Note: the PDK is modified. The flow below ran on ASAP7 with modified .lib files, in which the cells' delays, pin capacitances and power were randomly rescaled. The results are therefore not those of the original ASAP7. The other PDK files (.lef, .gds, wire RC) are unchanged.

File: config.mk
export PLATFORM = asap7
export DESIGN_NAME = vsm_control_sequencer
export DESIGN_NICKNAME = d
export VERILOG_FILES = /design/src/rtl/vsm_ctrl_pkg.sv /design/src/rtl/vsm_ctrl_decode.sv /design/src/rtl/vsm_control_sequencer.sv
export SDC_FILE = /design/constraint.sdc
export NUM_CORES = 1
export LEC_CHECK = 0
export CELL_PAD_IN_SITES_DETAIL_PLACEMENT = 0
export CELL_PAD_IN_SITES_GLOBAL_PLACEMENT = 2
export CORE_MARGIN = 2
export CORE_UTILIZATION = 42
export CORNER = TC
export DETAILED_ROUTE_END_ITERATION = 12
export DONT_BUFFER_PORTS = 1
export PLACE_DENSITY = 0.91
export SYNTH_ARGS = -nofsm -noshare
export SYNTH_HDL_FRONTEND = slang
export SYNTH_SLANG_ARGS = --single-unit
export TC_NLDM_LIB_FILES = /design/modified/asap7sc7p5t_AO_RVT_TT_nldm_211120.lib /design/modified/asap7sc7p5t_INVBUF_RVT_TT_nldm_220122.lib /design/modified/asap7sc7p5t_OA_RVT_TT_nldm_211120.lib /design/modified/asap7sc7p5t_SIMPLE_RVT_TT_nldm_211120.lib /design/modified/asap7sc7p5t_SEQ_RVT_TT_nldm_220123.lib
File: constraint.sdc
# times in ps, capacitances in fF
create_clock -name MainClock -period 466 [get_ports MainClock]
set_input_delay 93.2 -clock MainClock [delete_from_list [all_inputs] [get_ports MainClock]]
set_output_delay 93.2 -clock MainClock [all_outputs]
set_load 2 [all_outputs]
File: src/rtl/vsm_ctrl_pkg.sv
// Shared definitions for the VSM control sequencer: state encoding, opcodes,
// the strobe bundle and the instruction-length helper.
package vsm_ctrl_pkg;

    localparam logic [2:0] ST_IDLE    = 3'd0;
    localparam logic [2:0] ST_FETCH_A = 3'd1;
    localparam logic [2:0] ST_FETCH_M = 3'd2;
    localparam logic [2:0] ST_DECODE  = 3'd3;
    localparam logic [2:0] ST_EXEC_A  = 3'd4;
    localparam logic [2:0] ST_EXEC_B  = 3'd5;
    localparam logic [2:0] ST_PAUSE   = 3'd6;
    localparam logic [2:0] ST_HALT    = 3'd7;

    localparam logic [3:0] OP_NOP = 4'b0000;
    localparam logic [3:0] OP_LDA = 4'b0001;
    localparam logic [3:0] OP_STA = 4'b0010;
    localparam logic [3:0] OP_ADD = 4'b0011;
    localparam logic [3:0] OP_SUB = 4'b0100;
    localparam logic [3:0] OP_JMP = 4'b0101;
    localparam logic [3:0] OP_JZ  = 4'b0110;
    localparam logic [3:0] OP_OUT = 4'b0111;
    localparam logic [3:0] OP_HLT = 4'b1111;

    typedef struct packed {
        logic clear_ir;
        logic latch_ir;
        logic enable_ir;
        logic enable_pc;
        logic inc_pc;
        logic load_pc;
        logic latch_mar;
        logic mem_read;
        logic mem_write;
        logic enable_acc;
        logic latch_acc;
        logic alu_sub;
        logic latch_out;
        logic halted;
    } strobes_t;

    // Cycles from FETCH_A to instruction end; HLT stops after DECODE.
    function automatic logic [2:0] instr_len(input logic [3:0] op);
        case (op)
            OP_LDA, OP_STA, OP_ADD, OP_SUB: instr_len = 3'd5;
            OP_HLT:                         instr_len = 3'd3;
            default:                        instr_len = 3'd4;
        endcase
    endfunction

    function automatic logic needs_exec_b(input logic [3:0] op);
        needs_exec_b = (instr_len(op) == 3'd5);
    endfunction

endpackage

File: src/rtl/vsm_ctrl_decode.sv
// Moore strobe decode: every datapath strobe is a pure function of the
// sequencer state and the opcode/zero values captured in DECODE.
module vsm_ctrl_decode
    import vsm_ctrl_pkg::*;
(
    input  logic [2:0] state,
    input  logic [3:0] op_q,
    input  logic       z_q,
    output strobes_t   strobes
);

    always_comb begin
        // NOTE: defaulting every field first keeps this block free of latches.
        strobes = '0;
        case (state)
            ST_IDLE: strobes.clear_ir = 1'b1;
            ST_FETCH_A: begin
                strobes.enable_pc = 1'b1;
                strobes.latch_mar = 1'b1;
            end
            ST_FETCH_M: begin
                strobes.mem_read = 1'b1;
                strobes.latch_ir = 1'b1;
                strobes.inc_pc   = 1'b1;
            end
            ST_EXEC_A: begin
                case (op_q)
                    OP_LDA, OP_STA, OP_ADD, OP_SUB: begin
                        strobes.enable_ir = 1'b1;
                        strobes.latch_mar = 1'b1;
                    end
                    OP_JMP: begin
                        strobes.enable_ir = 1'b1;
                        strobes.load_pc   = 1'b1;
                    end
                    OP_JZ: begin
                        strobes.enable_ir = 1'b1;
                        strobes.load_pc   = z_q;
                    end
                    OP_OUT: begin
                        strobes.enable_acc = 1'b1;
                        strobes.latch_out  = 1'b1;
                    end
                    default: ;
                endcase
            end
            ST_EXEC_B: begin
                case (op_q)
                    OP_LDA, OP_ADD: begin
                        strobes.mem_read  = 1'b1;
                        strobes.latch_acc = 1'b1;
                    end
                    OP_SUB: begin
                        strobes.mem_read  = 1'b1;
                        strobes.latch_acc = 1'b1;
                        strobes.alu_sub   = 1'b1;
                    end
                    OP_STA: begin
                        strobes.enable_acc = 1'b1;
                        strobes.mem_write  = 1'b1;
                    end
                    default: ;
                endcase
            end
            ST_HALT: strobes.halted = 1'b1;
            default: ;
        endcase
    end

endmodule

File: src/rtl/vsm_control_sequencer.sv
// VSM control sequencer: fetch/decode/execute state machine with single-step
// support, a retired-instruction counter and Moore-decoded datapath strobes.
module vsm_control_sequencer
    import vsm_ctrl_pkg::*;
#(
    parameter int CNT_W = 8
) (
    input  logic             MainClock,
    input  logic             ClearN,
    input  logic             Run,
    input  logic             StepMode,
    input  logic             Step,
    input  logic [3:0]       Opcode,
    input  logic             Zero,
    output logic             ClearInstrReg,
    output logic             LatchInstrReg,
    output logic             EnableInstrReg,
    output logic             EnablePC,
    output logic             IncPC,
    output logic             LoadPC,
    output logic             LatchMAR,
    output logic             MemRead,
    output logic             MemWrite,
    output logic             EnableAcc,
    output logic             LatchAcc,
    output logic             AluSub,
    output logic             LatchOut,
    output logic             Halted,
    output logic [CNT_W-1:0] InstrCount
);

    logic [2:0] state;
    logic [2:0] state_next;
    logic [2:0] after_instr;
    logic [3:0] op_q;
    logic       z_q;
    logic       step_q;
    logic       step_rise;
    logic       instr_end;
    strobes_t   strobes;

    // step_q follows Step in every state, so an edge seen outside PAUSE is gone by then.
    assign step_rise = Step & ~step_q;
    assign instr_end = ((state == ST_EXEC_A) && !needs_exec_b(op_q)) || (state == ST_EXEC_B);
    assign after_instr = StepMode ? ST_PAUSE : (Run ? ST_FETCH_A : ST_IDLE);

    always_comb begin
        state_next = state;
        case (state)
            ST_IDLE:    if (Run) state_next = ST_FETCH_A;
            ST_FETCH_A: state_next = ST_FETCH_M;
            ST_FETCH_M: state_next = ST_DECODE;
            ST_DECODE:  state_next = (Opcode == OP_HLT) ? ST_HALT : ST_EXEC_A;
            ST_EXEC_A:  state_next = needs_exec_b(op_q) ? ST_EXEC_B : after_instr;
            ST_EXEC_B:  state_next = after_instr;
            ST_PAUSE: begin
                if (!Run)           state_next = ST_IDLE;
                else if (step_rise) state_next = ST_FETCH_A;
            end
            ST_HALT:    state_next = ST_HALT;
            default:    state_next = ST_IDLE;
        endcase
    end

    // NOTE: sequential state uses non-blocking assignments so every register
    // samples pre-edge values regardless of statement order.
    always_ff @(posedge MainClock or negedge ClearN) begin
        if (!ClearN) begin
            state  <= ST_IDLE;
            op_q   <= '0;
            z_q    <= 1'b0;
            step_q <= 1'b0;
        end else begin
            state  <= state_next;
            step_q <= Step;
            if (state == ST_DECODE) begin
                op_q <= Opcode;
                z_q  <= Zero;
            end
        end
    end

    always_ff @(posedge MainClock or negedge ClearN) begin
        if (!ClearN) begin
            InstrCount <= '0;
        end else if (instr_end) begin
            InstrCount <= InstrCount + CNT_W'(1);
        end
    end

    vsm_ctrl_decode u_decode (
        .state   (state),
        .op_q    (op_q),
        .z_q     (z_q),
        .strobes (strobes)
    );

    assign ClearInstrReg  = strobes.clear_ir;
    assign LatchInstrReg  = strobes.latch_ir;
    assign EnableInstrReg = strobes.enable_ir;
    assign EnablePC       = strobes.enable_pc;
    assign IncPC          = strobes.inc_pc;
    assign LoadPC         = strobes.load_pc;
    assign LatchMAR       = strobes.latch_mar;
    assign MemRead        = strobes.mem_read;
    assign MemWrite       = strobes.mem_write;
    assign EnableAcc      = strobes.enable_acc;
    assign LatchAcc       = strobes.latch_acc;
    assign AluSub         = strobes.alu_sub;
    assign LatchOut       = strobes.latch_out;
    assign Halted         = strobes.halted;

endmodule

File: asap7_excerpts/config.mk
# Excerpt of asap7/config.mk
# A value set with ?= is a default, which the design's own settings replace.
export DONT_USE_CELLS          = *x1p*_ASAP7* *xp*_ASAP7*
export DONT_USE_CELLS          += SDF* ICG*
export MIN_ROUTING_LAYER       ?= M2
export MIN_CLK_ROUTING_LAYER   ?= M4
export MAX_ROUTING_LAYER       ?= M7
File: asap7_excerpts/tech.lef
# Excerpt of asap7/lef/asap7_tech_1x_201209.lef
LAYER M2
  TYPE ROUTING ;
  DIRECTION HORIZONTAL ;
  WIDTH 0.018 ;
  PITCH 0.045 0.036 ;
END M2
LAYER M3
  TYPE ROUTING ;
  DIRECTION VERTICAL ;
  PITCH 0.036 ;
  WIDTH 0.018 ;
END M3
LAYER M4
  TYPE ROUTING ;
  DIRECTION HORIZONTAL ;
  PITCH 0.048 ;
  WIDTH 0.024 ;
END M4
LAYER M5
  TYPE ROUTING ;
  DIRECTION VERTICAL ;
  PITCH 0.048 ;
  WIDTH 0.024 ;
END M5
LAYER M6
  TYPE ROUTING ;
  DIRECTION HORIZONTAL ;
  PITCH 0.064 ;
  WIDTH 0.032 ;
END M6
LAYER M7
  TYPE ROUTING ;
  DIRECTION VERTICAL ;
  PITCH 0.064 ;
  WIDTH 0.032 ;
  TYPE ROUTING ;
  DIRECTION VERTICAL ;
END M7
# Excerpt of asap7/lef/asap7sc7p5t_28_R_1x_220121a.lef
SITE asap7sc7p5t
  CLASS CORE ;
  SIZE 0.054 BY 0.270 ;
END asap7sc7p5t
File: asap7_excerpts/setRC.tcl
# Excerpt of asap7/setRC.tcl
# Resistance in kohm and capacitance in fF, per um of wire. Final timing uses extracted values instead.
set_layer_rc -layer M2 -resistance 4.62311E-02 -capacitance 1.84542E-01
set_layer_rc -layer M3 -resistance 3.63251E-02 -capacitance 1.53955E-01
set_layer_rc -layer M4 -resistance 2.03083E-02 -capacitance 1.89434E-01
set_layer_rc -layer M5 -resistance 1.93005E-02 -capacitance 1.71593E-01
set_layer_rc -layer M6 -resistance 1.18619E-02 -capacitance 1.76146E-01
set_layer_rc -layer M7 -resistance 1.25311E-02 -capacitance 1.47030E-01
set_wire_rc -signal -resistance 3.23151E-02 -capacitance 1.73323E-01
set_wire_rc -clock -resistance 5.13971E-02 -capacitance 1.44549E-01
File: asap7_excerpts/modified/cells.lib
/* Modified .lib (not the original ASAP7 values) */
/* An excerpt, not the whole library; the values are the modified ones that the flow read. It holds,
   for a selection of cell families, the type with the most instances after synthesis of run 1. It
   also covers part of the worst setup path after synthesis of run 1. Delay tables are given for
   some arcs of that path, cut to the rows and columns near its slews and loads. Further tables are
   examples, with their first few index points only. All files have the units and conditions of the
   first. Everything else is left out. */
/* /design/modified/asap7sc7p5t_AO_RVT_TT_nldm_211120.lib (modified) */
library (asap7sc7p5t_AO_RVT_TT_nldm_211120) {
  delay_model : table_lookup;
  capacitive_load_unit (1,ff);
  leakage_power_unit : "1pW";
  time_unit : "1ps";
  voltage_unit : "1V";
  input_threshold_pct_fall : 50;
  input_threshold_pct_rise : 50;
  nom_voltage : 0.7;
  output_threshold_pct_fall : 50;
  output_threshold_pct_rise : 50;
  slew_lower_threshold_pct_fall : 10;
  slew_lower_threshold_pct_rise : 10;
  slew_upper_threshold_pct_fall : 90;
  slew_upper_threshold_pct_rise : 90;
  lu_table_template (delay_template_7x7_x1) {
    variable_1 : input_net_transition;
    variable_2 : total_output_net_capacitance;
  }
  power_lut_template (power_template_7x7_x1) {
    variable_1 : input_transition_time;
    variable_2 : total_output_net_capacitance;
  }
  cell (AO21x1_ASAP7_75t_R) {
    area : 0.08748;
    leakage_power () {
      value : 120.12;
    }
    pin (Y) {
      direction : output;
      function : "(A1 * A2) + (B)";
      timing () {
        related_pin : "A1";
        timing_sense : positive_unate;
        timing_type : combinational;
        cell_rise (delay_template_7x7_x1) {
          index_1 ("5, 10");
          index_2 ("0.72, 1.44, 2.88");
          values ( \
            "20.8673, 24.9631, 32.4054", \
            "22.2539, 26.3476, 33.7832" \
          );
        }
      }
      internal_power () {
        related_pin : "B";
        when : "(!A1 * !A2)";
        rise_power (power_template_7x7_x1) {
          index_1 ("5, 10, 20");
          index_2 ("0.72, 1.44");
          values ( \
            "0.0636754, 0.0662294", \
            "0.0610546, 0.0634643", \
            "0.0584867, 0.0605176" \
          );
        }
      }
    }
    pin (A1) {
      direction : input;
      capacitance : 0.695031;
    }
    pin (A2) {
      direction : input;
      capacitance : 0.712525;
    }
    pin (B) {
      direction : input;
      capacitance : 0.713421;
    }
  }
}
/* /design/modified/asap7sc7p5t_INVBUF_RVT_TT_nldm_220122.lib (modified) */
library (asap7sc7p5t_INVBUF_RVT_TT_nldm_211120) {
  lu_table_template (delay_template_7x7_x1) {
    variable_1 : input_net_transition;
    variable_2 : total_output_net_capacitance;
  }
  cell (BUFx2_ASAP7_75t_R) {
    area : 0.0729;
    leakage_power () {
      value : 180.082;
    }
    pin (Y) {
      direction : output;
      function : "A";
      timing () {
        related_pin : "A";
        timing_sense : positive_unate;
        timing_type : combinational;
        cell_rise (delay_template_7x7_x1) {
          index_1 ("5, 10, 20, 40");
          index_2 ("1.44, 2.88");
          values ( \
            "21.4239, 25.6184", \
            "23.6727, 27.7791", \
            "27.7596, 31.8938", \
            "34.5364, 38.8" \
          );
        }
        cell_fall (delay_template_7x7_x1) {
          index_1 ("20, 40");
          index_2 ("2.88, 5.76, 11.52, 23.04");
          values ( \
            "33.5239, 40.0194, 52.2452, 75.8205", \
            "41.777, 48.3821, 60.5293, 83.9996" \
          );
        }
      }
    }
    pin (A) {
      direction : input;
      capacitance : 0.534279;
    }
  }
  cell (INVx1_ASAP7_75t_R) {
    area : 0.04374;
    leakage_power () {
      value : 49.1124;
    }
    pin (Y) {
      direction : output;
      function : "!A";
      timing () {
        related_pin : "A";
        timing_sense : negative_unate;
        timing_type : combinational;
        cell_rise (delay_template_7x7_x1) {
          index_1 ("10, 20, 40");
          index_2 ("1.44, 2.88");
          values ( \
            "17.4239, 25.9693", \
            "22.9029, 31.7469", \
            "31.0479, 42.3542" \
          );
        }
      }
    }
    pin (A) {
      direction : input;
      capacitance : 0.576533;
    }
  }
}
/* /design/modified/asap7sc7p5t_OA_RVT_TT_nldm_211120.lib (modified) */
library (asap7sc7p5t_OA_RVT_TT_nldm_211120) {
  lu_table_template (delay_template_7x7_x1) {
    variable_1 : input_net_transition;
    variable_2 : total_output_net_capacitance;
  }
  cell (OA21x2_ASAP7_75t_R) {
    area : 0.10206;
    leakage_power () {
      value : 247.173;
    }
    pin (Y) {
      direction : output;
      function : "(A1 * B) + (A2 * B)";
      timing () {
        related_pin : "A1";
        timing_sense : positive_unate;
        timing_type : combinational;
        cell_rise (delay_template_7x7_x1) {
          index_1 ("5, 10");
          index_2 ("1.44, 2.88, 5.76");
          values ( \
            "39.9663, 46.9541, 59.0826", \
            "42.848, 49.8311, 61.9446" \
          );
        }
      }
    }
    pin (A1) {
      direction : input;
      capacitance : 0.488122;
    }
    pin (A2) {
      direction : input;
      capacitance : 0.514704;
    }
    pin (B) {
      direction : input;
      capacitance : 0.503936;
    }
  }
}
/* /design/modified/asap7sc7p5t_SIMPLE_RVT_TT_nldm_211120.lib (modified) */
library (asap7sc7p5t_SIMPLE_RVT_TT_nldm_211120) {
  lu_table_template (delay_template_7x7_x1) {
    variable_1 : input_net_transition;
    variable_2 : total_output_net_capacitance;
  }
  power_lut_template (power_template_7x7_x1) {
    variable_1 : input_transition_time;
    variable_2 : total_output_net_capacitance;
  }
  cell (AND3x1_ASAP7_75t_R) {
    area : 0.08748;
    leakage_power () {
      value : 86.6536;
    }
    pin (Y) {
      direction : output;
      function : "(A * B * C)";
      timing () {
        related_pin : "A";
        timing_sense : positive_unate;
        timing_type : combinational;
        cell_rise (delay_template_7x7_x1) {
          index_1 ("20, 40");
          index_2 ("0.72, 1.44");
          values ( \
            "34.6666, 39.6137", \
            "41.1475, 46.2432" \
          );
        }
      }
      timing () {
        related_pin : "B";
        timing_sense : positive_unate;
        timing_type : combinational;
        cell_rise (delay_template_7x7_x1) {
          index_1 ("20, 40");
          index_2 ("0.72, 1.44, 2.88");
          values ( \
            "35.0613, 40.0059, 48.5757", \
            "40.2402, 45.3542, 54.0547" \
          );
        }
      }
    }
    pin (A) {
      direction : input;
      capacitance : 0.501292;
    }
    pin (B) {
      direction : input;
      capacitance : 0.470063;
    }
    pin (C) {
      direction : input;
      capacitance : 0.469446;
    }
  }
  cell (NAND2x1_ASAP7_75t_R) {
    area : 0.08748;
    leakage_power () {
      value : 87.5861;
    }
    pin (Y) {
      direction : output;
      function : "(!A) + (!B)";
      timing () {
        related_pin : "A";
        timing_sense : negative_unate;
        timing_type : combinational;
        cell_rise (delay_template_7x7_x1) {
          index_1 ("5, 10, 20");
          index_2 ("0.72, 1.44");
          values ( \
            "18.1599, 23.3473", \
            "21.1619, 26.5195", \
            "27.5637, 32.8204" \
          );
        }
      }
    }
    pin (A) {
      direction : input;
      capacitance : 1.03969;
    }
    pin (B) {
      direction : input;
      capacitance : 1.03985;
    }
  }
  cell (NOR2x1_ASAP7_75t_R) {
    area : 0.08748;
    leakage_power () {
      value : 72.2153;
    }
    pin (Y) {
      direction : output;
      function : "(!A * !B)";
      timing () {
        related_pin : "A";
        timing_sense : negative_unate;
        timing_type : combinational;
        cell_rise (delay_template_7x7_x1) {
          index_1 ("5, 10");
          index_2 ("0.72, 1.44, 2.88");
          values ( \
            "12.06, 15.7057, 22.8878", \
            "14.0138, 17.6883, 24.9077" \
          );
        }
      }
    }
    pin (A) {
      direction : input;
      capacitance : 1.04141;
    }
    pin (B) {
      direction : input;
      capacitance : 1.05787;
    }
  }
  cell (OR2x2_ASAP7_75t_R) {
    area : 0.08748;
    pin (Y) {
      direction : output;
      function : "(A) + (B)";
      timing () {
        related_pin : "B";
        timing_sense : positive_unate;
        timing_type : combinational;
        cell_rise (delay_template_7x7_x1) {
          index_1 ("10, 20");
          index_2 ("1.44, 2.88");
          values ( \
            "25.065, 29.4894", \
            "29.3533, 33.6613" \
          );
        }
      }
    }
    pin (A) {
      direction : input;
      capacitance : 0.597926;
    }
    pin (B) {
      direction : input;
      capacitance : 0.614502;
    }
  }
  cell (OR3x1_ASAP7_75t_R) {
    area : 0.08748;
    leakage_power () {
      value : 100.762;
    }
    pin (Y) {
      direction : output;
      function : "(A) + (B) + (C)";
    }
    pin (A) {
      direction : input;
      capacitance : 0.697981;
    }
    pin (B) {
      direction : input;
      capacitance : 0.652613;
    }
    pin (C) {
      direction : input;
      capacitance : 0.652951;
    }
  }
  cell (TIEHIx1_ASAP7_75t_R) {
    area : 0.04374;
    leakage_power () {
      value : 0.73654;
    }
    pin (H) {
      direction : output;
      function : "1";
    }
  }
  cell (XNOR2x1_ASAP7_75t_R) {
    area : 0.17496;
    leakage_power () {
      value : 264.877;
    }
    pin (Y) {
      direction : output;
      function : "(A * B) + (!A * !B)";
      timing () {
        related_pin : "A";
        timing_sense : positive_unate;
        timing_type : combinational;
        when : "B";
        cell_rise (delay_template_7x7_x1) {
          index_1 ("5, 10, 20");
          index_2 ("0.72, 1.44");
          values ( \
            "29.9247, 33.2981", \
            "32.1533, 35.3784", \
            "37.0132, 40.2221" \
          );
        }
      }
      internal_power () {
        related_pin : "B";
        when : "!A";
        rise_power (power_template_7x7_x1) {
          index_1 ("5, 10, 20");
          index_2 ("0.72, 1.44, 2.88");
          values ( \
            "0.244987, 0.24643, 0.247176", \
            "0.242955, 0.244186, 0.246227", \
            "0.240716, 0.241732, 0.24367" \
          );
        }
      }
    }
    pin (A) {
      direction : input;
      capacitance : 1.33721;
    }
    pin (B) {
      direction : input;
      capacitance : 1.33439;
    }
  }
}
/* /design/modified/asap7sc7p5t_SEQ_RVT_TT_nldm_220123.lib (modified) */
library (asap7sc7p5t_SEQ_RVT_TT_nldm_220123) {
  lu_table_template (delay_template_7x7) {
    variable_1 : input_net_transition;
    variable_2 : total_output_net_capacitance;
  }
  power_lut_template (passive_power_template_7x1) {
    variable_1 : input_transition_time;
  }
  cell (DFFASRHQNx1_ASAP7_75t_R) {
    area : 0.37908;
    leakage_power () {
      value : 271.242;
    }
    pin (QN) {
      direction : output;
      function : "IQN";
      timing () {
        related_pin : "CLK";
        timing_sense : non_unate;
        timing_type : rising_edge;
        cell_fall (delay_template_7x7) {
          index_1 ("5, 10");
          index_2 ("0.72, 1.44");
          values ( \
            "55.9784, 62.2023", \
            "57.8097, 64.048" \
          );
        }
      }
    }
    pin (CLK) {
      direction : input;
      capacitance : 0.45827;
      internal_power () {
        when : "(!D * !RESETN * !SETN * !QN)";
        rise_power (passive_power_template_7x1) {
          index_1 ("5, 10, 20");
          values ( \
            "0.173559, 0.17167, 0.168498" \
          );
        }
      }
    }
    pin (D) {
      direction : input;
      capacitance : 0.556062;
    }
    pin (RESETN) {
      direction : input;
      capacitance : 0.732392;
    }
    pin (SETN) {
      direction : input;
      capacitance : 1.06866;
    }
    ff (IQN,IQNN) {
      clear : "!SETN";
      clocked_on : "CLK";
      next_state : "!D";
      preset : "!RESETN";
    }
  }
}
The following results are with the modified .lib, not the original.
# Use of the excerpt's cells after synthesis of run 1
# synth_cell_usage
cell_type	n	area_um2
DFFASRHQNx1	17	6.444
INVx1	17	0.744
AO21x1	12	1.050
BUFx2	10	0.729
OR3x1	9	0.787
AND3x1	8	0.700
NAND2x1	6	0.525
NOR2x1	6	0.525
XNOR2x1	5	0.875
OA21x2	4	0.408
OR2x2	1	0.087
TIEHIx1	1	0.044
other types (15)	32	3.747
all cells	128	16.665

# Slew, load and delay along the worst setup path after synthesis of run 1
# No wires, ideal clock.
# synth_launch
path_kind	reg-to-output
launch_clk_at_ps	0.0
# synth_path_arcs
cell_type	pins	edge_in_out	input_transition_ps	load_fF	arc_delay_ps
DFFASRHQNx1	CLK to QN	rise to fall	0.0	1.04	56.9
BUFx2	A to Y	fall to fall	25.8	5.85	42.6
INVx1	A to Y	fall to rise	30.2	2.14	32.0
AND3x1	A to Y	rise to rise	39.0	1.33	45.1
AND3x1	B to Y	rise to rise	24.9	0.53	35.0
BUFx2	A to Y	rise to rise	15.9	2.61	29.5
OR2x2	B to Y	rise to rise	19.6	2.00	30.9
# synth_capture
arrival_time_ps	271.9
t_required_ps	372.8
path_slack_ps	100.9

The following results are with the modified .lib, not the original.
==> results.tsv, run 1 <==
stage	metric	value	unit
route	wl_per_cell	1.803	µm
die	start_util	45.18	%
place	dp_cells	178	
worst_hold_path	min_path_cells	0	
final_layout	diodes	0	
logic_synthesis	synth_warnings	1	
grt	grt_pass1_vias	1018	
grt	overflow	0	
die	ioPinCount	32	
grt	grtUsagem3	7.072	%
logic_synthesis	yosysSeqAreaShare	38.67	%
clock_tree	ctsHoldBuffers	0	
logic_synthesis	synth_ff_type	DFFASRHQNx1	
worst_setup_path	r2r-start	state[1]	
logic_synthesis	synth_cell_types	27	
logic_synthesis	netlist_top_cells_area	DFFASRHQNx1, AO21x1, XNOR2x1	
timing	fmax	2264	MHz
pwr	ir_drop	3.136	mV
die	die_x	10.30	µm
timing	layout_min_cycle_time	441.8	ps
timing	setup_viol	0	
pwr	power_leakage	11.49	nW
worst_setup_path	reg2reg_slack	89	ps
worst_setup_path	arrival	349	ps
route	routed_wirelength	330	µm
timing	finalHoldViolCount	0	
clock_tree	cts_repair_resize_count	0	
worst_setup_path	critPathLaunchType	flip-flop	
pwr	power.share.sequential	30.8	%
status	outcome	finished clean	
timing	maxSlewViolCount	0	
flow_run	maxCapViolations	0	
final_layout	area_growth	9.361	%
final_layout	finalNonFillerCells	183	
clock_tree	htreeDepth	1	
route	ant_nets	0	
route	first_pass_iters	2	
route	drc	0	
pwr	clkPwrFrac	9.9	%
worst_setup_path	worst-path-buf-inv	1	
clock_tree	cts_tree	built	
die	core_area	36.89	µm²
worst_hold_path	hold_path_end	step_q	
worst_setup_path	end_kind	primary output	
grt	grtUsagem4	2.043	%
pwr	p_per_area	11730	nW/µm²
worst_hold_path	min_path_type	in2reg	
worst_setup_path	cp_max_fo	12	
timing	tns	0	ps
logic_synthesis	synth_top_area_share	38.67	%
clock_tree	postCtsSetupRepairBufs	0	
logic_synthesis	synth_area_per_cell	0.1302	µm²
worst_setup_path	crit_path_top_delay_cell	DFFASRHQNx1	
die	fp.dieH	10.30	µm
timing	tightest_slew	103.0	ps
clock_tree	clkTransAtPathRegs	37	ps
worst_setup_path	cp.depth	3	
worst_setup_path	cp_cell_sequence	INVx1 -> AND3x1 -> OR2x2	
worst_setup_path	crit_family	simple AND/OR/NAND/NOR gates	
worst_setup_path	worstPathRequired	373	ps
route	viasPerCell	6.383	
logic_synthesis	ys_ff_latch	17	
clock_tree	cts_buffer_depth	2	
die	num_rows	22	
pwr	power_switching_share	52.61	%
worst_setup_path	worstRegToRegCells	5	
pwr	p_int	0.0001013	W
place	place_congestion	0.4921	
grt	grt_util_m2	7.990	%
logic_synthesis	synth.cell_area	16.67	µm²
route	via_count	1168	
final_layout	layout-drive-gt1-share	17.99	%
grt	grt_pass1_wl	517	µm
logic_synthesis	async_flop_share	100.0	%
clock_tree	cts_root_buf	BUFx2	
timing	max_slew_margin	67.81	%
worst_hold_path	hp-start	Step	
final_layout	fin_nets	150	
clock_tree	clkSinkCount	17	
clock_tree	insertion_delay	57	ps
die	dieArea	106.1	µm²
logic_synthesis	syn_inst	128	
grt	grt_max_degree	18	
pwr	p_sw	0.0001125	W
worst_setup_path	crit_type	reg2out	
place	dp_hpwl	263.8	µm
worst_setup_path	rr_endpoint	state[0]	
grt	track_usage	3.777	%
clock_tree	cts_buffers	3	
timing	rsz0062_at_grt	false	
grt	grt_busiest_layer	M2	
worst_setup_path	cpPeakStageDelay	106	ps
timing	timing.final.crit_share	94.80	%
place	port_buffers	0	
route	first_iter_violations	91	
logic_synthesis	ys_top_cells_by_count	DFFASRHQNx1, INVx1, AO21x1, BUFx2, OR3x1	
logic_synthesis	synth_largest_area_cell	DFFASRHQNx1	
pwr	p_comb_share	59.3	%
timing	worst_clock_skew	4.167	ps
-- power by group through the flow --
stage / Sequential, W / Clock [W] / Combinational [W]
floorplan: 0.0000530 / 0 / 0.000137
global placement: 0.0000667 / 0 / 0.000127
detailed placement: 0.0000669 / 0 / 0.000127
CTS: 0.0000660 / 0.0000215 / 0.000128
global route: 0.0000678 / 0.0000234 / 0.000135
finish: 0.0000658 / 0.0000211 / 0.000127
-- cells by family (layout without fill, tap and decap cells) --
| family | after synthesis | after routing | share of synthesized area [%] |
|---|---|---|---|
| AND/OR/NAND/NOR | 50 | 50 | 28.52 |
| other | 1 | 17 | 0.2625 |
| XOR/XNOR | 7 | 7 | 7.174 |
| flip-flops | 17 | 17 | 38.67 |
| AO/OA/AOI/OAI | 23 | 23 | 14.70 |
| buffers and inverters | 30 | 25 | 10.67 |
-- sequential cells by signal (all words and copies together), names as in the netlist --
| signal | count |
|---|---|
| step_q | 1 |
| op_q | 4 |
| state | 3 |
| z_q | 1 |
| InstrCount | 8 |
-- routing by layer --
layer  routed length, µm  up-vias
M1                     -      425
M2                   120      647
M3                   153       75
M4                    41       21
M5                    14        0
M6                     0        0
M7                     0        -
-- cells in the final DEF, fill, tap and decap left out --
| cell | synthesis | routed |
|---|---|---|
| AND2x2 | 6 | 6 |
| AND2x4 | 2 | 2 |
| AND3x1 | 8 | 8 |
| AND4x1 | 4 | 4 |
| AND5x1 | 4 | 4 |
| AO21x1 | 12 | 12 |
| AO31x2 | 1 | 1 |
| AO32x1 | 1 | 1 |
| AOI211x1 | 1 | 1 |
| BUFx2 | 10 | 5 |
| BUFx3 | 1 | 2 |
| DFFASRHQNx1 | 17 | 17 |
| INVx1 | 17 | 17 |
| INVx3 | 1 | 1 |
| NAND2x1 | 6 | 6 |
| NOR2x1 | 6 | 6 |
| OA211x2 | 1 | 1 |
| OA21x2 | 4 | 4 |
| OAI21x1 | 3 | 3 |
| OR2x2 | 1 | 1 |
| OR3x1 | 9 | 9 |
| OR4x1 | 2 | 2 |
| OR5x1 | 2 | 2 |
| TIEHIx1 | 1 | 17 |
| XNOR2x1 | 5 | 5 |
| XNOR2x2 | 2 | 2 |
-- worst max-delay path by stage --
stage	endpoint	slack, ps	startpoint
2_1_floorplan	MemRead	101	state[0]
3_3_place_gp	state[0]	87	state[1]
3_5_place_dp	state[0]	81	state[1]
4_1_cts	MemRead	15	state[1]
5_1_grt	MemRead	5	state[1]
6_report	MemRead	24	state[1]
-- area by class of cell --
| class | instances | area (µm²) |
|---|---|---|
| fillers | 208 | 18.66 |
| flip-flops and latches | 17 | 6.444 |
| inverters | 18 | 0.8165 |
| well taps | 44 | 1.283 |
| clock buffers | 4 | 0.2916 |
| repair buffers | 3 | 0.2479 |
| multi-input cells | 80 | 8.398 |
| tie cells | 17 | 0.7436 |
-- stage by stage --
| stage | setup WS [ps] | total power [W] | utilization (%) | hold slack, ps | area, µm² |
|---|---|---|---|---|---|
| finish | 24.22 | 0.0002138 | 49.41 | 10.49 | 18.23 |
| global route | 4.858 | 0.0002262 | 49.41 | 4.950 | 18.23 |
| CTS | 15.30 | 0.0002152 | 49.21 | 3.279 | 18.15 |
| detailed placement | 81.09 | 0.0001943 | 48.42 | 71.04 | 17.86 |
| global placement | 87.22 | 0.0001935 | 48.42 | 71.04 | 17.86 |
| floorplan | 100.9 | 0.0001904 | - | 70.56 | 17.36 |
Power figures use the tool's default switching activity.
==> run 2: changes to the inputs <==
--- a/config.mk
+++ b/config.mk
@@ -10,3 +10,3 @@
 export CORE_MARGIN = 2
-export CORE_UTILIZATION = 42
+export CORE_UTILIZATION = 35
 export CORNER = TC
@@ -14,3 +14,3 @@
 export DONT_BUFFER_PORTS = 1
-export PLACE_DENSITY = 0.91
+export PLACE_DENSITY = 0.82
 export SYNTH_ARGS = -nofsm -noshare
==> constraint.sdc (replaced) <==
# times in ps, capacitances in fF
create_clock -name MainClock -period 386 [get_ports MainClock]
set_input_delay 115.8 -clock MainClock [delete_from_list [all_inputs] [get_ports MainClock]]
set_output_delay 115.8 -clock MainClock [all_outputs]
set_load 2 [all_outputs]
The following results are with the modified .lib, not the original.
==> run 2 against run 1 <==
  * The run now ends with setup timing unresolved
  * Critical path depth up 2
  * Count of clock-buffer cells in the layout unchanged
  * Sequential power is 6.8% higher
  * Power grew 45%
  * Via count grew 3.3%
  * Cell count is 11% higher
  * Largest cell class unchanged
  * Highest routed layer unchanged
==> results.tsv, run 2 (synthesized netlist as in run 1, its figures left out) <==
stage	metric	value	unit
status	outcome	complete, but fails checks	
status	violations	setup timing	
die	die_x	10.90	µm
timing	fmax	2411	MHz
pwr	ir_drop	3.119	mV
final_layout	largest_reg_flops	8	
final_layout	area_growth	23.53	%
route	first_iter_violations	23	
pwr	clkPwrFrac	8.1	%
grt	track_usage	3.615	%
route	viasPerCell	5.946	
route	ant_nets	0	
timing	whs	27.89	ps
timing	maxSlewViolCount	0	
final_layout	most-common-layout-cells	DFFASRHQNx1, TIEHIx1, BUFx3	
pwr	power_switching_share	48.44	%
final_layout	utilization	46.69	%
clock_tree	htreeDepth	1	
clock_tree	clkSinkCount	17	
worst_setup_path	r2r-start	state[0]	
timing	setup_ws	-28.83	ps
die	dieArea	118.8	µm²
place	pre_cts_ws	27.38	ps
worst_setup_path	worstPathRequired	270	ps
worst_setup_path	cp_max_fo	4	
timing	tightest_slew	111.9	ps
clock_tree	clkTransAtPathRegs	36	ps
clock_tree	cts_buffer_depth	2	
worst_hold_path	min_path_type	in2async	
route	wl_per_cell	1.783	µm
timing	finalHoldViolCount	0	
grt	grt_max_degree	18	
clock_tree	cts_tree	built	
pwr	p_per_area	15010	nW/µm²
grt	grt_pass1_vias	1077	
pwr	p_sw	0.0001497	W
route	drc	0	
pwr	power.share.sequential	22.8	%
clock_tree	cts_root_buf	BUFx2	
place	port_buffers	0	
worst_setup_path	crit_type	reg2out	
grt	overflow	0	
timing	setup_viol	9	
clock_tree	insertion_delay	56	ps
flow_run	maxCapViolations	0	
timing	worst_clock_skew	4.299	ps
worst_setup_path	critPathLaunchType	flip-flop	
die	fp.dieH	10.90	µm
worst_setup_path	reg2reg_slack	33	ps
worst_setup_path	end_kind	primary output	
route	via_count	1207	
worst_setup_path	rr_endpoint	InstrCount[7]	
pwr	p_int	0.0001593	W
final_layout	fin_nets	166	
pwr	power_leakage	15.40	nW
final_layout	n_fill_cell	232	
grt	grt_pass1_wl	562	µm
die	start_util	37.80	%
die	core_area	44.09	µm²
place	dp_hpwl	287.8	µm
place	place_congestion	0.5259	
route	first_pass_iters	2	
final_layout	diodes	0	
die	num_rows	24	
final_layout	layout-drive-gt1-share	31.61	%
worst_setup_path	arrival	299	ps
timing	layout_min_cycle_time	414.8	ps
pwr	p_comb_share	69.2	%
timing	max_slew_margin	65.04	%
worst_setup_path	worstRegToRegCells	7	
route	routed_wirelength	362	µm
final_layout	reg.largest.list	InstrCount x8, op_q x4, state x3	
die	ioPinCount	32	
timing	rsz0062_at_grt	true	
timing	timing.final.crit_share	107.5	%
clock_tree	cts_buffers	3	
pwr	p_total	0.0003091	W
final_layout	top_register	InstrCount	
==> run 2: area by class of cell <==
cell class	count	area (µm²)	share of cell area, %
tap	48	1.400	6.799
inverter	18	0.8748	4.249
clock buffer	4	0.2916	1.416
tie	17	0.7436	3.612
multi-input combinational	80	8.879	43.13
timing repair buffer	19	1.954	9.490
sequential	17	6.444	31.30
==> run 2: how the worst max path moves through the flow <==
stage / start / to / slack, ps / cells after the start
finish: op_q[0] / MemRead / -29 / 5
global route: op_q[0] / MemRead / -38 / 5
CTS: op_q[0] / MemRead / -32 / 5
detailed placement: op_q[0] / EnableAcc / 27 / 4
global placement: op_q[0] / EnableAcc / 29 / 4
floorplan: state[0] / MemRead / 10 / 6
==> run 2: stage by stage <==
stage                     cell area, µm²  TNS [ps]  cells
final                              20.59    -134.8    203
after global routing               20.59    -233.5    203
after CTS                          19.93    -168.9    198
after detailed placement           18.69         0    190
after global placement             18.69         0    190
after floorplan                    17.38         0    144
==> run 2: power groups by stage <==
stage | Combinational (W) | Sequential [W] | Clock [W]
6_report | 0.000214 | 0.0000703 | 0.0000250
5_1_grt | 0.000224 | 0.0000722 | 0.0000271
4_1_cts | 0.000202 | 0.0000702 | 0.0000259
3_5_place_dp | 0.000180 | 0.0000721 | 0
3_3_place_gp | 0.000179 | 0.0000717 | 0
2_1_floorplan | 0.000166 | 0.0000640 | 0
==> run 2: timing repair <==
action                                  CTS  global route
pin swaps                                 4             0
hold endpoints to repair                  0             0
hold buffers                              0             0
setup buffers                             4             5
gates resized for setup                  13             3
endpoints found under the setup margin   10            11
==> run 2: worst max-delay path, cell delays in order (launching register included) <==
cell         delay (ps)
DFFASRHQNx1          85
AND2x4               41
AND2x4               25
AO21x1               26
AND3x1               27
OR2x2                38
==> run 2: metal layers <==
layer / global-route usage (%) / wire [µm]
M2: 7.791 / 137
M3: 7.123 / 173
M4: 2.092 / 41
M5: 0.4773 / 9
M6: 0 / 0
M7: 0 / 0
==> run 3: changes to the inputs <==
Settings changed: ABC_AREA set to 1, SLEW_MARGIN set to 20.
The following results are with the modified .lib, not the original.
==> run 3 against run 2 <==
  * The flow still finishes with violations (setup timing)
  * Fmax fell by 8.5%
  * Non-clock buffer count rose by 14
  * Cell area rose by 25%
  * Wire length rose by 19%
  * Critical path depth rose by 1
  * Largest cell class unchanged
==> results.tsv, run 3 <==
stage	metric	value	unit
clock_tree	cts_root_buf	BUFx2	
timing	maxSlewViolCount	0	
grt	grt_pass1_vias	1355	
logic_synthesis	synth_area_per_cell	0.1233	µm²
pwr	power_switching_share	34.86	%
route	viasPerCell	5.645	
clock_tree	cts_buffers	3	
die	core_area	51.55	µm²
clock_tree	clkTransAtPathRegs	41	ps
final_layout	reg.largest.list	InstrCount x8, op_q x4, state x3	
worst_setup_path	cpPeakStageDelay	84	ps
final_layout	fin_nets	215	
worst_setup_path	crit_family	simple AND/OR/NAND/NOR gates	
timing	setup_ws	-67.18	ps
grt	overflow	0	
grt	grt_max_degree	18	
clock_tree	cts_buffer_depth	2	
logic_synthesis	syn_inst	157	
final_layout	largest_reg_flops	8	
grt	track_usage	4.046	%
final_layout	diodes	0	
worst_setup_path	rr_endpoint	InstrCount[4]	
place	port_buffers	0	
place	place_congestion	0.5019	
die	start_util	37.56	%
route	drc	0	
timing	max_slew_margin	67.90	%
logic_synthesis	synth_largest_area_cell	DFFASRHQNx1	
flow_run	maxCapViolations	0	
final_layout	utilization	49.94	%
die	fp.dieH	11.44	µm
logic_synthesis	synth_cell_types	28	
die	ioPinCount	32	
clock_tree	cts_tree	built	
worst_setup_path	cp_max_fo	3	
route	first_pass_iters	2	
logic_synthesis	ys_top_cells_by_count	NOR2x1, INVx1, DFFASRHQNx1, AND3x1	
place	place_area	22.82	µm²
timing	whs	24.20	ps
worst_setup_path	critPathLaunchType	flip-flop	
die	dieArea	130.8	µm²
worst_setup_path	worst-path-buf-inv	2	
timing	tns	-329.6	ps
timing	timing.final.crit_share	117.4	%
logic_synthesis	synth_ff_type	DFFASRHQNx1	
pwr	p_int	0.00003709	W
logic_synthesis	synth_warnings	1	
route	ant_nets	0	
clock_tree	clkSinkCount	17	
worst_setup_path	r2r-start	op_q[0]	
status	outcome	complete, but fails checks	
logic_synthesis	synth_top_area_share	33.28	%
timing	setup_viol	9	
pwr	p_sw	0.00001986	W
final_layout	area_growth	32.98	%
pwr	power_leakage	28.33	nW
timing	finalHoldViolCount	0	
final_layout	most-common-layout-cells	BUFx3, NOR2x1, DFFASRHQNx1, TIEHIx1, INVx1	
pwr	clkPwrFrac	60.8	%
timing	worst_clock_skew	4.151	ps
pwr	p_comb_share	3.3	%
route	wl_per_cell	1.684	µm
timing	layout_min_cycle_time	453.2	ps
final_layout	top_register	InstrCount	
timing	fmax	2207	MHz
route	via_count	1445	
logic_synthesis	netlist_top_cells_area	DFFASRHQNx1, NOR2x1, NOR3x1	
route	first_iter_violations	30	
timing	tightest_slew	102.7	ps
worst_hold_path	min_path_type	in2async	
logic_synthesis	synth.cell_area	19.36	µm²
logic_synthesis	yosysMostFrequentCell	NOR2x1	
worst_setup_path	arrival	337	ps
final_layout	finish.instance_area	25.75	µm²
die	num_rows	26	
pwr	power.share.sequential	35.9	%
grt	grt_pass1_wl	689	µm
timing	rsz0062_at_grt	true	
worst_setup_path	crit_type	reg2out	
final_layout	layout-drive-gt1-share	38.73	%
pwr	ir_drop	0.8657	mV
worst_setup_path	cp_cell_sequence	INVx3 -> NOR2x2 -> NAND2x2 -> INVx2 -> OAI21x1 -> NAND2x1	
die	die_x	11.44	µm
place	dp_hpwl	331.1	µm
final_layout	final_common_cell	BUFx3	
clock_tree	htreeDepth	1	
clock_tree	insertion_delay	58	ps
worst_setup_path	reg2reg_slack	17	ps
route	routed_wirelength	431	µm
worst_setup_path	worstRegToRegCells	10	
status	violations	setup timing	
worst_setup_path	crit_path_top_delay_cell	DFFASRHQNx1	
worst_setup_path	end_kind	primary output	
worst_setup_path	worstPathRequired	270	ps
logic_synthesis	async_flop_share	100.0	%
logic_synthesis	ys_ff_latch	17	
logic_synthesis	yosysSeqAreaShare	33.28	%
pwr	p_per_area	2213	nW/µm²
worst_setup_path	startpoint	op_q[0]	
## run 3: repair_timing
item,in CTS,in global routing
hold buffers,0,0
pin swaps,4,6
setup endpoints to repair,12,14
resized for setup,24,6
setup buffers,7,10
## run 3: kinds of logic after synthesis
logic type,after synthesis,share of synthesized area (%)
and+or+nand+nor,75,38.33
DFF,17,33.28
xor gates and xnor gates,6,5.045
buffers and inverters,36,10.32
other,1,0.2259
AOI/OAI and AO/OA,22,12.80
## run 3: per-stage QoR
step / std cells / worst slack, ps / power [W]
2_1_floorplan: 173 / -21.04 / 0.00002308
3_3_place_gp: 238 / 5.693 / 0.00002312
3_5_place_dp: 238 / 4.698 / 0.00002312
4_1_cts: 249 / -66.06 / 0.00005761
5_1_grt: 256 / -80.18 / 0.00005966
6_report: 256 / -67.18 / 0.00005698
## run 3: routing by layer
metal | vias up | track usage (%) | wire length [µm]
M1 | 561 | - | -
M2 | 806 | 8.289 | 164
M3 | 56 | 8.210 | 212
M4 | 22 | 1.970 | 39
M5 | 0 | 1.164 | 15
M6 | 0 | 0 | 0
M7 | - | 0 | 0
## run 3: how the worst max path moves through the flow
stage                                 to  slack, ps  cells after the start
after floorplan           EnableInstrReg        -21                      6
after global placement    EnableInstrReg          6                      6
after detailed placement  EnableInstrReg          5                      6
after CTS                 EnableInstrReg        -66                      6
after global routing      EnableInstrReg        -80                      6
final                     EnableInstrReg        -67                      6
## run 3: power groups by stage
| stage | Combinational [W] | Sequential (W) | Clock [W] |
|---|---|---|---|
| floorplan | 0.00000179 | 0.0000213 | 0 |
| global placement | 0.00000183 | 0.0000213 | 0 |
| detailed placement | 0.00000183 | 0.0000213 | 0 |
| CTS | 0.00000183 | 0.0000205 | 0.0000353 |
| global route | 0.00000207 | 0.0000205 | 0.0000371 |
| finish | 0.00000189 | 0.0000205 | 0.0000346 |
## run 3: cell type report
type	count	area, µm²
tie cells	17	0.7436
clock buffers	4	0.4228
well taps	52	1.516
flip-flops and latches	17	6.444
repair buffers	33	3.237
multi-input cells	103	11.81
fillers	275	25.81
inverters	30	1.575
